File: src/rtl/ahb_apb_bridge_pkg.sv
// Shared types and constants for the AHB-Lite to APB bridge: FSM states,
// HTRANS codes, peripheral address windows and one-hot select codes.
package ahb_apb_pkg;

   typedef enum logic [2:0] {
      ST_IDLE,
      ST_WWAIT,
      ST_READ,
      ST_WRITE,
      ST_WRITEP,
      ST_RENABLE,
      ST_WENABLE,
      ST_WENABLEP
   } state_e;

   localparam logic [1:0] HTRANS_IDLE   = 2'b00;
   localparam logic [1:0] HTRANS_BUSY   = 2'b01;
   localparam logic [1:0] HTRANS_NONSEQ = 2'b10;
   localparam logic [1:0] HTRANS_SEQ    = 2'b11;

   localparam logic [31:0] RGN0_BASE = 32'h8000_0000;
   localparam logic [31:0] RGN1_BASE = 32'h8400_0000;
   localparam logic [31:0] RGN2_BASE = 32'h8800_0000;
   localparam logic [31:0] RGN_LIMIT = 32'h8C00_0000;

   localparam logic [2:0] SEL_NONE = 3'b000;
   localparam logic [2:0] SEL_P0   = 3'b001;
   localparam logic [2:0] SEL_P1   = 3'b010;
   localparam logic [2:0] SEL_P2   = 3'b100;

   // Out-of-window addresses decode to SEL_NONE, which also marks them invalid.
   function automatic logic [2:0] sel_of(input logic [31:0] a);
      if (a >= RGN0_BASE && a < RGN1_BASE) return SEL_P0;
      if (a >= RGN1_BASE && a < RGN2_BASE) return SEL_P1;
      if (a >= RGN2_BASE && a < RGN_LIMIT) return SEL_P2;
      return SEL_NONE;
   endfunction

endpackage

File: src/rtl/ahb_apb_bridge_slave_if.sv
// AHB slave front end: address/data/direction pipeline registers and the
// transfer-valid qualifier for the bridge FSM.
module ahb_slave_if
   import ahb_apb_pkg::*;
#(
   parameter int ADDR_W = 32,
   parameter int DATA_W = 32
) (
   input  logic              clk_i,
   input  logic              rst_i,
   input  logic              hwrite_i,
   input  logic              hreadyin_i,
   input  logic [1:0]        htrans_i,
   input  logic [ADDR_W-1:0] haddr_i,
   input  logic [DATA_W-1:0] hwdata_i,
   output logic              valid_o,
   output logic [ADDR_W-1:0] haddr1_o,
   output logic [ADDR_W-1:0] haddr2_o,
   output logic [DATA_W-1:0] hwdata1_o,
   output logic              hwrite_reg_o
);

   logic [ADDR_W-1:0] haddr1_q, haddr2_q;
   logic [DATA_W-1:0] hwdata1_q;
   logic              hwrite_q;
   logic [2:0]        tempselx;

   always_ff @(posedge clk_i) begin
      if (rst_i) begin
         haddr1_q  <= '0;
         haddr2_q  <= '0;
         hwdata1_q <= '0;
         hwrite_q  <= 1'b0;
      end else begin
         haddr1_q  <= haddr_i;
         haddr2_q  <= haddr1_q;
         hwdata1_q <= hwdata_i;
         hwrite_q  <= hwrite_i;
      end
   end

   assign tempselx = sel_of(haddr_i);
   assign valid_o  = hreadyin_i && (htrans_i == HTRANS_NONSEQ || htrans_i == HTRANS_SEQ)
                     && (tempselx != SEL_NONE);

   assign haddr1_o     = haddr1_q;
   assign haddr2_o     = haddr2_q;
   assign hwdata1_o    = hwdata1_q;
   assign hwrite_reg_o = hwrite_q;

endmodule

File: src/rtl/ahb_apb_bridge.sv
// AHB-Lite slave to APB master bridge: FSM sequencing APB SETUP/ACCESS per
// transfer, with registered APB outputs and AHB wait-state insertion.
module ahb_apb_bridge
   import ahb_apb_pkg::*;
#(
   parameter int ADDR_W = 32,
   parameter int DATA_W = 32
) (
   input  logic              hclk,
   input  logic              hresetn,
   input  logic              hwrite,
   input  logic              hreadyin,
   input  logic [1:0]        htrans,
   input  logic [DATA_W-1:0] hwdata,
   input  logic [ADDR_W-1:0] haddr,
   input  logic [DATA_W-1:0] prdata,
   output logic              penable,
   output logic              pwrite,
   output logic              hreadyout,
   output logic [2:0]        pselx,
   output logic [1:0]        hresp,
   output logic [ADDR_W-1:0] paddr,
   output logic [DATA_W-1:0] pwdata,
   output logic [DATA_W-1:0] hrdata
);

   logic              valid, hwrite_reg;
   logic [ADDR_W-1:0] haddr_1, haddr_2;
   logic [DATA_W-1:0] hwdata_1;

   ahb_slave_if #(.ADDR_W(ADDR_W), .DATA_W(DATA_W)) u_slave_if (
      .clk_i        (hclk),
      .rst_i        (hresetn),
      .hwrite_i     (hwrite),
      .hreadyin_i   (hreadyin),
      .htrans_i     (htrans),
      .haddr_i      (haddr),
      .hwdata_i     (hwdata),
      .valid_o      (valid),
      .haddr1_o     (haddr_1),
      .haddr2_o     (haddr_2),
      .hwdata1_o    (hwdata_1),
      .hwrite_reg_o (hwrite_reg)
   );

   state_e            state_q, state_d;
   logic [ADDR_W-1:0] paddr_q, paddr_d, src_addr;
   logic [DATA_W-1:0] pwdata_q, pwdata_d;
   logic [2:0]        pselx_q, pselx_d;
   logic              pwrite_q, pwrite_d, penable_q, penable_d, hready_q, hready_d;

   always_ff @(posedge hclk) begin
      if (hresetn) begin
         state_q   <= ST_IDLE;
         paddr_q   <= '0;
         pwdata_q  <= '0;
         pselx_q   <= SEL_NONE;
         pwrite_q  <= 1'b0;
         penable_q <= 1'b0;
         hready_q  <= 1'b1;
      end else begin
         state_q   <= state_d;
         paddr_q   <= paddr_d;
         pwdata_q  <= pwdata_d;
         pselx_q   <= pselx_d;
         pwrite_q  <= pwrite_d;
         penable_q <= penable_d;
         hready_q  <= hready_d;
      end
   end

   always_comb begin
      state_d = state_q;
      case (state_q)
         ST_IDLE, ST_RENABLE, ST_WENABLE:
            if (valid) state_d = hwrite ? ST_WWAIT : ST_READ;
            else       state_d = ST_IDLE;
         ST_WWAIT:    state_d = valid ? ST_WRITEP : ST_WRITE;
         ST_READ:     state_d = ST_RENABLE;
         ST_WRITE:    state_d = valid ? ST_WENABLEP : ST_WENABLE;
         ST_WRITEP:   state_d = ST_WENABLEP;
         ST_WENABLEP:
            if (!hwrite_reg) state_d = ST_READ;
            else             state_d = valid ? ST_WRITEP : ST_WRITE;
         default:     state_d = ST_IDLE;
      endcase
   end

   // Outputs follow the next state so they are valid while the FSM sits in it.
   // Out of a pipelined write, the pending beat is two address cycles back.
   always_comb begin
      paddr_d   = paddr_q;
      pwdata_d  = pwdata_q;
      pselx_d   = pselx_q;
      pwrite_d  = pwrite_q;
      penable_d = penable_q;
      hready_d  = hready_q;
      src_addr  = haddr;
      case (state_d)
         ST_IDLE, ST_WWAIT: begin
            pselx_d   = SEL_NONE;
            penable_d = 1'b0;
            hready_d  = 1'b1;
         end
         ST_READ: begin
            src_addr  = (state_q == ST_WENABLEP) ? haddr_2 : haddr;
            paddr_d   = src_addr;
            pwrite_d  = 1'b0;
            pselx_d   = sel_of(src_addr);
            penable_d = 1'b0;
            hready_d  = 1'b0;
         end
         ST_WRITE, ST_WRITEP: begin
            if (state_q == ST_WWAIT) begin
               src_addr = haddr_1;
               pwdata_d = hwdata;
            end else begin
               src_addr = haddr_2;
               pwdata_d = hwdata_1;
            end
            paddr_d   = src_addr;
            pwrite_d  = 1'b1;
            pselx_d   = sel_of(src_addr);
            penable_d = 1'b0;
            hready_d  = 1'b0;
         end
         default: begin
            penable_d = 1'b1;
            hready_d  = 1'b1;
         end
      endcase
   end

   assign paddr     = paddr_q;
   assign pwdata    = pwdata_q;
   assign pselx     = pselx_q;
   assign pwrite    = pwrite_q;
   assign penable   = penable_q;
   assign hreadyout = hready_q;
   assign hresp     = 2'b00;
   assign hrdata    = prdata;

endmodule

File: config.mk
export PLATFORM = ihp-sg13g2
export DESIGN_NAME = ahb_apb_bridge
export DESIGN_NICKNAME = d
export VERILOG_FILES = /design/src/rtl/ahb_apb_bridge_pkg.sv /design/src/rtl/ahb_apb_bridge_slave_if.sv /design/src/rtl/ahb_apb_bridge.sv
export SDC_FILE = /design/constraint.sdc
export NUM_CORES = 1
export LEC_CHECK = 0
export ABC_AREA = 1
export BUFFER_PORTS_ARGS = -buffer_cell sg13g2_buf_2
export CORE_MARGIN = 20
export CORE_UTILIZATION = 30
export CTS_CLUSTER_SIZE = 4
export DETAILED_ROUTE_END_ITERATION = 8
export PLACE_DENSITY = 0.52
export SLEW_MARGIN = 20
export SYNTH_ARGS = -nofsm -noshare
export SYNTH_HDL_FRONTEND = slang
export SYNTH_HIERARCHICAL = 1
export SYNTH_SLANG_ARGS = --single-unit
File: constraint.sdc
create_clock -name hclk -period 1.5 [get_ports hclk]
set_input_delay 0.3 -clock hclk [delete_from_list [all_inputs] [get_ports hclk]]
set_output_delay 0.3 -clock hclk [all_outputs]
set_load 0.1 [all_outputs]
==> out/qor.yml, run 1 <==
layout.cell_area.non_filler_um2: 18760
rr_worst_depth: 13
p_clk_frac: 0.244
drive_above_1_share: 0.2390
metal3RoutedLength_mm: 13.51
dr.max_layer_used: "Metal4"
synth_cells: 806
min_period_ps: 1409
remaining_drc_errors: 0
totalNegativeSetupSlack_ps: 0
detail_route.wl_per_cell_um: 24.06
core_area_um2: 46950
worstSetupPathType: "reg2reg"
detailedRoute.firstIterationViolations: 116
synthDistinctLibCells: 26
final.hold.worst_slack_ps: 83.48
die_height_um: 258.2
synth_common_cells: "170 x dfrbpq_1, 162 x a21oi_1, 104 x nand2_1"
timing.critical_path.from_type: "flop"
end_kind: "flop"
synth_ff_type: "dfrbpq_1"
share_of_total_power_in_combinational_logic: 0.359
die_w_um: 258.2
cts.root.buffer_cell: "buf_8"
dpl.cell_count: 1134
stdcell_count: 1205
postSynthRegisterBits: 170
critical_path.max_fanout: 8
clkLatencyLatePin_ps: 370
number_of_antenna_violations_at_the_first_check_in_global_routing: 0
io-pin-count: 206
area_growth_pct: 31.30
diodes: 0
outcome: "finished, violations left"
dr_total_vias: 6019
worst-slew-pin-transition_ps: 233.3
max_clock_freq_ghz: 0.7099
power.switching_mw: 6.430
worst-endpoint-arrival_ps: 1650
timing.hold.worst_path_depth: 2
worst_clock_skew_ps: 9.040
drt_wl_total_mm: 29.00
detail_route.vias_per_cell: 4.995
rows: 57
effective_utilization_at_floorplan: 0.3042
cts-buffers-inserted: 49
layout.core_utilization: 0.3995
first_global_vias: 6486
setup_ws_ps: 91.31
worst_hold_path.endpoint: "u_slave_if/hwdata1_o[12]"
drt.antenna.violating_nets: 0
clkSlewWorstSetupHoldPaths_ps: 30
post_synth_instance_area_um2: 14280
cts_tree: "done"
fin_total_pwr_mw: 19.15
filler_cell_count: 3002
setup-violations-final: 0
post-synth-top-count-cell: "dfrbpq_1"
seqPwrFrac: 0.397
worst_vdd_ir_mv: 16.76
p_int_mw: 12.72
timing.final.max_slew_violations: 0
placement.cell_area_um2: 16920
detailedPlacementHpwl_mm: 22.01
cts.hold.buffers_added: 0
drv_cap: 0
wire_length_of_the_first_global_routing_pass_mm: 44.10
clock-sinks: 170
netlist.area_leader.share: 0.5830
synth-warning-count: 4
floorplan.die_area_um2: 66670
wirelength_metal2_mm: 15.13
max-clock-path-buffers: 3
maximum_number_of_pins_on_one_net_before_global_route_repair: 17
finalCritPeriodShare: 0.9391
power.density_cell_area_nw_per_um2: 1021
port-buffer-count: 138
max_h_tree_level: 5
final_hold_vio_count: 0
grt_overflow_total: 0
failed_checks: "fanout limit"
finalWeightedCongestion: 0.5044
worstHoldPathType: "in2reg"
min_delay_src: "hwdata[12]"
rsz0062_at_grt: "yes"
reg2reg_slack_ps: 90
first_pass_iters: 4
synth.largest_area_cell: "dfrbpq_1"
crit-reg2reg-launch: "state_q[0]"
preCtsSetupSlack_ps: -209.4
synth_area_leaders: "dfrbpq_1 58%, a21oi_1 10%, nor2b_1 6.4%"
fanout_violations: 1
worst_ep_required_time_ps: 1740
r2r_end: "paddr[20]"
slew_headroom: 0.9070
taps: 0
power.leakage_nw: 1857
synth_seq_area_share: 0.5830
finish.net_count: 1299
global_route.usage.total: 0.05826
syn_area_per_cell_um2: 17.72
routed-wl-metal4_um: 357
power.switching_fraction: 0.3357
-- sequential cells by signal, indices dropped and copies added (netlist names) --
signal                   count
hreadyout                    1
u_slave_if/haddr2_o         32
pwrite                       1
pselx                        3
state_q                      3
u_slave_if/hwdata1_o        32
paddr                       32
pwdata                      32
u_slave_if/haddr1_o         32
u_slave_if/hwrite_reg_o      1
penable                      1
-- power groups by stage --
stage | registers [mW] | clock network [mW] | logic, mW
floorplan | 9.87 | 0 | 2.31
global placement | 7.64 | 0 | 6.59
detailed placement | 7.65 | 0 | 6.60
CTS | 7.60 | 4.78 | 6.65
global route | 7.67 | 4.99 | 7.41
finish | 7.60 | 4.68 | 6.87
-- critical path: stages, from the launching register on --
cell	delay, ps
dfrbpq_2	220
inv_4	40
buf_2	80
nand2_2	40
nor2_2	40
nor2b_2	100
inv_2	50
nor2_2	60
nand3_1	130
nor2_2	150
buf_8	120
buf_4	110
a21oi_1	60
a21oi_1	70
-- layer usage --
metal	global-route usage	vias to the layer above
Metal1	-	3375
Metal5	0	-
Metal4	0.0004586	0
Metal2	0.1356	2601
Metal3	0.1004	43
-- layout by cell type (no fill, tap or decap), types with 6 or more instances in the layout --
master    Yosys  layout
mux2_1       26      26
nor2b_2      32      32
tiehi         2     170
dfrbpq_1    170     167
buf_2         6     157
a21oi_1     162     155
a21oi_2       0       7
nor2b_1     100     100
buf_1        67      84
nand2_1     104     100
nor2_1       32      24
nand3_1       6       6
o21ai_1      43      43
buf_8         4      45
buf_16        4      19
inv_1        18      27
nor2_2        3      11
-- final cells by class --
| type | count | area, um2 | share of cell area |
|---|---|---|---|
| Sequential cell | 170 | 8334 | 0.4443 |
| Timing Repair Buffer | 261 | 2526 | 0.1347 |
| Tie cell | 172 | 1248 | 0.06656 |
| Inverter | 19 | 110.7 | 0.005901 |
| Multi-Input combinational cell | 524 | 4979 | 0.2655 |
| Clock inverter | 10 | 54.43 | 0.002902 |
| Clock buffer | 49 | 1504 | 0.08020 |
-- worst max-delay path by stage --
stage,depth (start not counted),slack (ps),endpoint,from
2_1_floorplan,13,20,paddr[28],haddr[31]
3_3_place_gp,13,-160,paddr[18],haddr[29]
3_5_place_dp,14,-210,paddr[24],haddr[31]
4_1_cts,11,10,paddr[18],state_q[1]
5_1_grt,14,-40,paddr[17],state_q[0]
6_report,13,90,paddr[20],state_q[0]
-- cell families (layout without fill, tap and decap cells) --
kind of cell | after synthesis | count (layout) | synth area share
compound gates | 206 | 206 | 0.1311
buf+inv | 109 | 339 | 0.07367
flops | 170 | 170 | 0.5830
mux | 26 | 26 | 0.03302
other cells | 3 | 172 | 0.001524
simple gates | 292 | 292 | 0.1777
-- what timing repair did --
item | in CTS | in global routing
setup endpoints to repair | 40 | 61
resized for setup | 5 | 36
setup buffers | 2 | 10
pin swaps | 1 | 11
(Power assumes the default switching activity.)
==> run 2, diff against run 1 <==
--- a/config.mk
+++ b/config.mk
@@ -8,12 +8,11 @@
 export ABC_AREA = 1
 export BUFFER_PORTS_ARGS = -buffer_cell sg13g2_buf_2
 export CORE_MARGIN = 20
-export CORE_UTILIZATION = 30
+export CORE_UTILIZATION = 45
 export CTS_CLUSTER_SIZE = 4
 export DETAILED_ROUTE_END_ITERATION = 8
-export PLACE_DENSITY = 0.52
+export PLACE_DENSITY = 0.73
 export SLEW_MARGIN = 20
 export SYNTH_ARGS = -nofsm -noshare
 export SYNTH_HDL_FRONTEND = slang
-export SYNTH_HIERARCHICAL = 1
 export SYNTH_SLANG_ARGS = --single-unit
==> out/qor.yml, run 2 <==
outcome: "finished, violations left"
failed_checks: "fanout limit"
clkSlewWorstSetupHoldPaths_ps: 30  # about the same
max_clock_freq_ghz: 0.7315  # +3.0%
preCtsSetupSlack_ps: 14.86  # +224.2 ps
first_global_vias: 6907  # +6.5%
first_pass_iters: 4  # unchanged
worstSetupPathType: "reg2reg"
synthDistinctLibCells: 24  # -7.7%
port-buffer-count: 138  # unchanged
peak_per_stage_delay_on_the_critical_path_ps: 220  # about the same
clkLatencyLatePin_ps: 380  # about the same
diodes: 0  # unchanged
dpl.cell_count: 1267  # +12%
finish.net_count: 1425  # +9.7%
timing.final.max_slew_violations: 0  # unchanged
layout.cells.most_common: "nor2_1"
drt.antenna.violating_nets: 0  # unchanged
reg2reg_slack_ps: 130  # +40 ps
floorplan.die_area_um2: 48340  # -27%
final.hold.worst_slack_ps: 79.30  # -4.180 ps
rr_worst_depth: 11  # -2
critical_path_buf_inv_count: 2  # -3
slew_headroom: 0.9077  # about the same
layout.core_utilization: 0.5995  # +0.2000
dr_total_vias: 6504  # +8.1%
setup_ws_ps: 132.9  # +41.61 ps
cts.root.buffer_cell: "buf_8"
drive_above_1_share: 0.1818  # -0.05719
die_w_um: 219.9  # -15%
syn_area_per_cell_um2: 15.34  # -13%
global_route.usage.total: 0.07556  # +0.01730
crit-reg2reg-launch: "state_q[1]"
finalWeightedCongestion: 0.5280  # +4.7%
worst_vdd_ir_mv: 11.44  # -32%
die_height_um: 219.9  # -15%
io-pin-count: 206  # unchanged
worst_ep_required_time_ps: 1750  # about the same
post-synth-top-count-cell: "nor2_1"
worst-slew-pin-transition_ps: 231.4  # -1.870 ps
postSynthRegisterBits: 170  # unchanged
worst_hold_path.endpoint: "u_slave_if.hwdata1_o[4]"
power.density_cell_area_nw_per_um2: 917.0  # -10%
min_period_ps: 1367  # -41.61 ps
clock-sinks: 170  # unchanged
number_of_antenna_violations_at_the_first_check_in_global_routing: 0  # unchanged
cell_with_the_biggest_individual_delay_on_the_critical_path: "dfrbpq_2"
wire_length_of_the_first_global_routing_pass_mm: 42.49  # -3.7%
worst_clock_skew_ps: 17.24  # +8.202 ps
netlist.area_leader.share: 0.5720  # -0.01097
remaining_drc_errors: 0  # unchanged
drt_wl_total_mm: 26.85  # -7.4%
post_synth_instance_area_um2: 14560  # +1.9%
timing.critical_path.cells: "nor2_1, nand2_2, buf_4, buf_2, nand2_1, o21ai_1, nor2_1, nand3_1, nor3_1, nor2_1, a21oi_1"
timing.critical_path.from_type: "flop"
min_delay_src: "hwdata[4]"
synth_common_cells: "195 x nor2_1, 170 x dfrbpq_1, 136 x a21oi_1"
worstHoldPathType: "in2reg"
cts-buffers-inserted: 49  # unchanged
synth_ff_type: "dfrbpq_1"
detail_route.wl_per_cell_um: 20.17  # -16%
max-clock-path-buffers: 3  # unchanged
synth_cells: 949  # +18%
detailedRoute.firstIterationViolations: 212  # +83%
finalCritPeriodShare: 0.9114  # -0.02774
stdcell_count: 1331  # +10%
most-common-layout-cells: "195 x nor2_1, 170 x tiehi, 167 x dfrbpq_1, 158 x buf_2"
r2r_end: "pselx[0]"
timing.hold.worst_path_depth: 3  # +1
rows: 46  # -19%
effective_utilization_at_floorplan: 0.4664  # +0.1622
area_growth_pct: 28.53
synth_area_leaders: "dfrbpq_1 57%, nor2_1 9.7%, a21oi_1 8.5%"
cts_tree: "done"
detailedPlacementHpwl_mm: 20.93  # -4.9%
fanout_violations: 1  # unchanged
totalNegativeSetupSlack_ps: 0  # unchanged
drv_cap: 0  # unchanged
setup-violations-final: 0  # unchanged
power.leakage_nw: 886.5  # -52%
taps: 0  # unchanged
max_h_tree_level: 5  # unchanged
end_kind: "flop"
maximum_number_of_pins_on_one_net_before_global_route_repair: 17  # unchanged
critical-path-top-cell-by-count: "nor2_1"
synth-warning-count: 1  # -3
worst_path_dominant_cell_family: "simple AND/OR/NAND/NOR gates"
synth.largest_area_cell: "dfrbpq_1"
critical_path.max_fanout: 8  # unchanged
worst-endpoint-arrival_ps: 1620  # -30 ps
grt_overflow_total: 0  # unchanged
detail_route.vias_per_cell: 4.887  # -2.2%
synth_seq_area_share: 0.5720  # -0.01097
rsz0062_at_grt: "yes"
final_hold_vio_count: 0  # unchanged
core_area_um2: 31210  # -34%
## run 2: cell types whose count changed in the layout (fill, tap and decap cells not counted), sizes merged, moves of 5 or more
cell	delta
a21oi	-24
nor3	-5
nand2	-60
o21ai	+82
nor2b	-101
mux2	-26
inv	+110
buf	-13
nor2	+164
## run 2: cell type report
class                   count  area, um2
flip-flops and latches    170       8334
clock buffers              49       1504
multi-input cells         553       4652
tie cells                 172       1248
fillers                  1691      12500
clock inverters            10      54.43
repair buffers            248       2208
inverters                 129      711.2
## run 2: power by group
group	internal, mW	switching, mW
clock	3.18	1.47
combinational	1.38	3.75
sequential	7.13	0.242
total	11.7	5.46
## run 2: logic make-up after synthesis
kind of cell | Yosys count | share of synthesized area
AOI/OAI and AO/OA | 264 | 0.1656
DFF | 170 | 0.5720
buffers and inverters | 224 | 0.1074
and+or+nand+nor | 288 | 0.1529
other | 2 | 0.0009970
xor gates and xnor gates | 1 | 0.0009970
## run 2: worst max-delay path by stage
stage / start / end / slack, ps / cells after the start
5_1_grt: state_q[1] / paddr[9] / -30 / 11
3_5_place_dp: haddr[28] / paddr[12] / 10 / 13
3_3_place_gp: haddr[28] / paddr[12] / 40 / 13
2_1_floorplan: haddr[28] / pwrite / 300 / 12
6_report: state_q[1] / pselx[0] / 130 / 11
4_1_cts: state_q[1] / paddr[2] / 40 / 9
## run 2: what timing repair did
action                     4_1_cts  5_1_grt
setup endpoints to repair        0       54
gates resized for setup          0       21
hold endpoints to repair         0        0
hold buffers                     0        0
setup buffers                    0        5
## run 2: per-layer routing
metal	vias to the layer above	part of all wire	GRT usage	wire length, um
Metal1	3679	-	-	-
Metal2	2735	0.55	0.1862	14680
Metal5	-	0	0	0
Metal4	0	0.021	0.001560	570
Metal3	90	0.43	0.1218	11600
## run 2: worst register-to-register path: cells and delay by family (launching register included)
family	cells	stage delay, ps
flip-flops	1	220
buffers and inverters	2	220
AO/OA/AOI/OAI	2	170
AND/OR/NAND/NOR	7	660
## run 2: stage by stage
| step | area (um2) | total power [mW] |
|---|---|---|
| 6_report | 18710 | 17.16 |
| 3_3_place_gp | 17050 | 12.38 |
| 4_1_cts | 18610 | 17.14 |
| 3_5_place_dp | 17050 | 12.45 |
| 5_1_grt | 18710 | 17.92 |
| 2_1_floorplan | 15790 | 11.50 |
==> run 3, diff against run 2 <==
--- a/config.mk
+++ b/config.mk
@@ -11,7 +11,9 @@
 export CORE_UTILIZATION = 45
 export CTS_CLUSTER_SIZE = 4
 export DETAILED_ROUTE_END_ITERATION = 8
-export PLACE_DENSITY = 0.73
+export PLACE_DENSITY = 0.75
+export REMOVE_ABC_BUFFERS = 1
+export SKIP_CTS_REPAIR_TIMING = 1
 export SLEW_MARGIN = 20
 export SYNTH_ARGS = -nofsm -noshare
 export SYNTH_HDL_FRONTEND = slang
==> out/qor.yml, run 3 (synthesis results as in run 2) <==
r2r_end: "pselx[0]"
port-buffer-count: 138  # unchanged
io-pin-count: 206  # unchanged
timing.final.max_slew_violations: 0  # unchanged
area_growth_pct: 28.66
die_height_um: 219.9  # unchanged
finish.net_count: 1416  # -0.63%
finalCritPeriodShare: 0.9241  # +0.01276
core_area_um2: 31210  # unchanged
wire_length_of_the_first_global_routing_pass_mm: 44.14  # +3.9%
worstSetupPathType: "reg2reg"
layout.cell_area.non_filler_um2: 18730  # +0.11%
maximum_number_of_pins_on_one_net_before_global_route_repair: 17  # unchanged
drv_cap: 0  # unchanged
detailedPlacementHpwl_mm: 22.24  # +6.3%
crit-reg2reg-launch: "state_q[1]"
min_delay_src: "hwdata[12]"
remaining_drc_errors: 0  # unchanged
worst_clock_skew_ps: 6.606  # -10.64 ps
cts.root.buffer_cell: "buf_8"
min_period_ps: 1386  # +19.13 ps
detailedRoute.firstIterationViolations: 312  # +47%
multi_input_gate_area_in_the_final_layout_um2: 4656  # about the same
rsz0062_at_grt: "no"
worst-slew-pin-transition_ps: 235.9  # +4.501 ps
reg2reg_slack_ps: 110  # -20 ps
slew_headroom: 0.9059  # -0.001795
worstHoldPathType: "in2reg"
peak_per_stage_delay_on_the_critical_path_ps: 230  # about the same
floorplan.die_area_um2: 48340  # unchanged
filler_cell_count: 1671  # -1.2%
timing.critical_path.from_type: "flop"
dr_total_vias: 6521  # +0.26%
placement.cell_area_um2: 17150  # +0.61%
setup_ws_ps: 113.8  # -19.13 ps
rr_worst_depth: 11  # unchanged
first_pass_iters: 4  # unchanged
detail_route.wl_per_cell_um: 21.48  # +6.5%
number_of_antenna_violations_at_the_first_check_in_global_routing: 0  # unchanged
worst_vdd_ir_mv: 13.69  # +20%
first_global_vias: 6878  # -0.42%
cell_with_the_biggest_individual_delay_on_the_critical_path: "dfrbpq_2"
timing.hold.worst_path_depth: 3  # unchanged
die_w_um: 219.9  # unchanged
preCtsSetupSlack_ps: -9.602  # -24.46 ps
worst-endpoint-arrival_ps: 1630  # about the same
max_clock_freq_ghz: 0.7214  # -1.4%
most-common-layout-cells: "194 x nor2_1, 170 x tiehi, 167 x dfrbpq_1, 161 x buf_2"
worst_path_dominant_cell_family: "simple AND/OR/NAND/NOR gates"
effective_utilization_at_floorplan: 0.4664  # unchanged
layout.cells.most_common: "nor2_1"
max_h_tree_level: 5  # unchanged
critical_path.max_fanout: 7  # -1
end_kind: "flop"
worst_ep_required_time_ps: 1740  # about the same
finalWeightedCongestion: 0.5450  # +3.2%
max-clock-path-buffers: 3  # unchanged
rows: 46  # unchanged
clkSlewWorstSetupHoldPaths_ps: 30  # about the same
cts_tree: "done"
critical-path-top-cell-by-count: "nand2_1"
drive_above_1_share: 0.1861  # +0.004264
global_route.usage.total: 0.07908  # +0.003518
failed_checks: "fanout limit"
drt.antenna.violating_nets: 0  # unchanged
power.density_cell_area_nw_per_um2: 927.1  # +1.1%
worst_hold_path.endpoint: "u_slave_if.hwdata1_o[12]"
taps: 0  # unchanged
clkLatencyLatePin_ps: 370  # about the same
sequential_standard_cell_area_um2: 8334  # unchanged
cts-buffers-inserted: 49  # unchanged
critical_path_buf_inv_count: 1  # -1
detail_route.vias_per_cell: 4.933  # +0.94%
setup-violations-final: 0  # unchanged
diodes: 0  # unchanged
totalNegativeSetupSlack_ps: 0  # unchanged
layout.core_utilization: 0.6001  # +0.0006390
clock-sinks: 170  # unchanged
drt_wl_total_mm: 28.40  # +5.8%
power.leakage_nw: 890.5  # +0.44%
final_hold_vio_count: 0  # unchanged
fanout_violations: 1  # unchanged
timing.critical_path.cells: "nand2_2, nor2_2, buf_4, nand2_1, nand2_1, nand2_1, nor2_1, nand3_1, nor2_2, nand3_1, a21oi_1"
outcome: "finished, violations left"
fin_total_pwr_mw: 17.37  # +1.2%
grt_overflow_total: 0  # unchanged
run 3: how the worst max path moves through the flow:
stage | start | end | slack, ps | depth (start not counted)
4_1_cts | state_q[2] | pselx[0] | 30 | 11
3_5_place_dp | haddr[30] | paddr[11] | -10 | 13
6_report | state_q[1] | pselx[0] | 110 | 11
2_1_floorplan | state_q[2] | paddr[0] | -1420 | 9
5_1_grt | state_q[1] | pselx[0] | 0.7 | 11
3_3_place_gp | haddr[28] | paddr[11] | 20 | 13
run 3: layout make-up:
| cell class | instances | area share |
|---|---|---|
| clock buffers | 49 | 0.08030 |
| clock inverters | 10 | 0.002906 |
| inverters | 129 | 0.03797 |
| multi-input cells | 553 | 0.2485 |
| flip-flops and latches | 170 | 0.4449 |
| tie cells | 172 | 0.06664 |
| repair buffers | 239 | 0.1188 |
run 3: tightest hold or removal path, stage by stage:
cell and delay (ps):
buf_2 60, inv_1 40, nor2_1 30
run 3: report_power, final:
group / internal (mW) / switching (mW)
Combinational: 1.54 / 3.80
Sequential: 7.13 / 0.234
Clock: 3.18 / 1.48
Total: 11.9 / 5.51
run 3: metal layers:
| layer | global-route usage | routed length [um] |
|---|---|---|
| Metal4 | 0 | 483 |
| Metal5 | 0.004681 | 410 |
| Metal3 | 0.1278 | 12430 |
| Metal2 | 0.1900 | 15070 |
run 3: metrics by stage:
stage	hold WS, ps	instances
global route	63.08	1322
finish	85.50	1322
CTS	64.93	1322
detailed placement	257.0	1263
floorplan	247.9	1024
global placement	252.8	1263
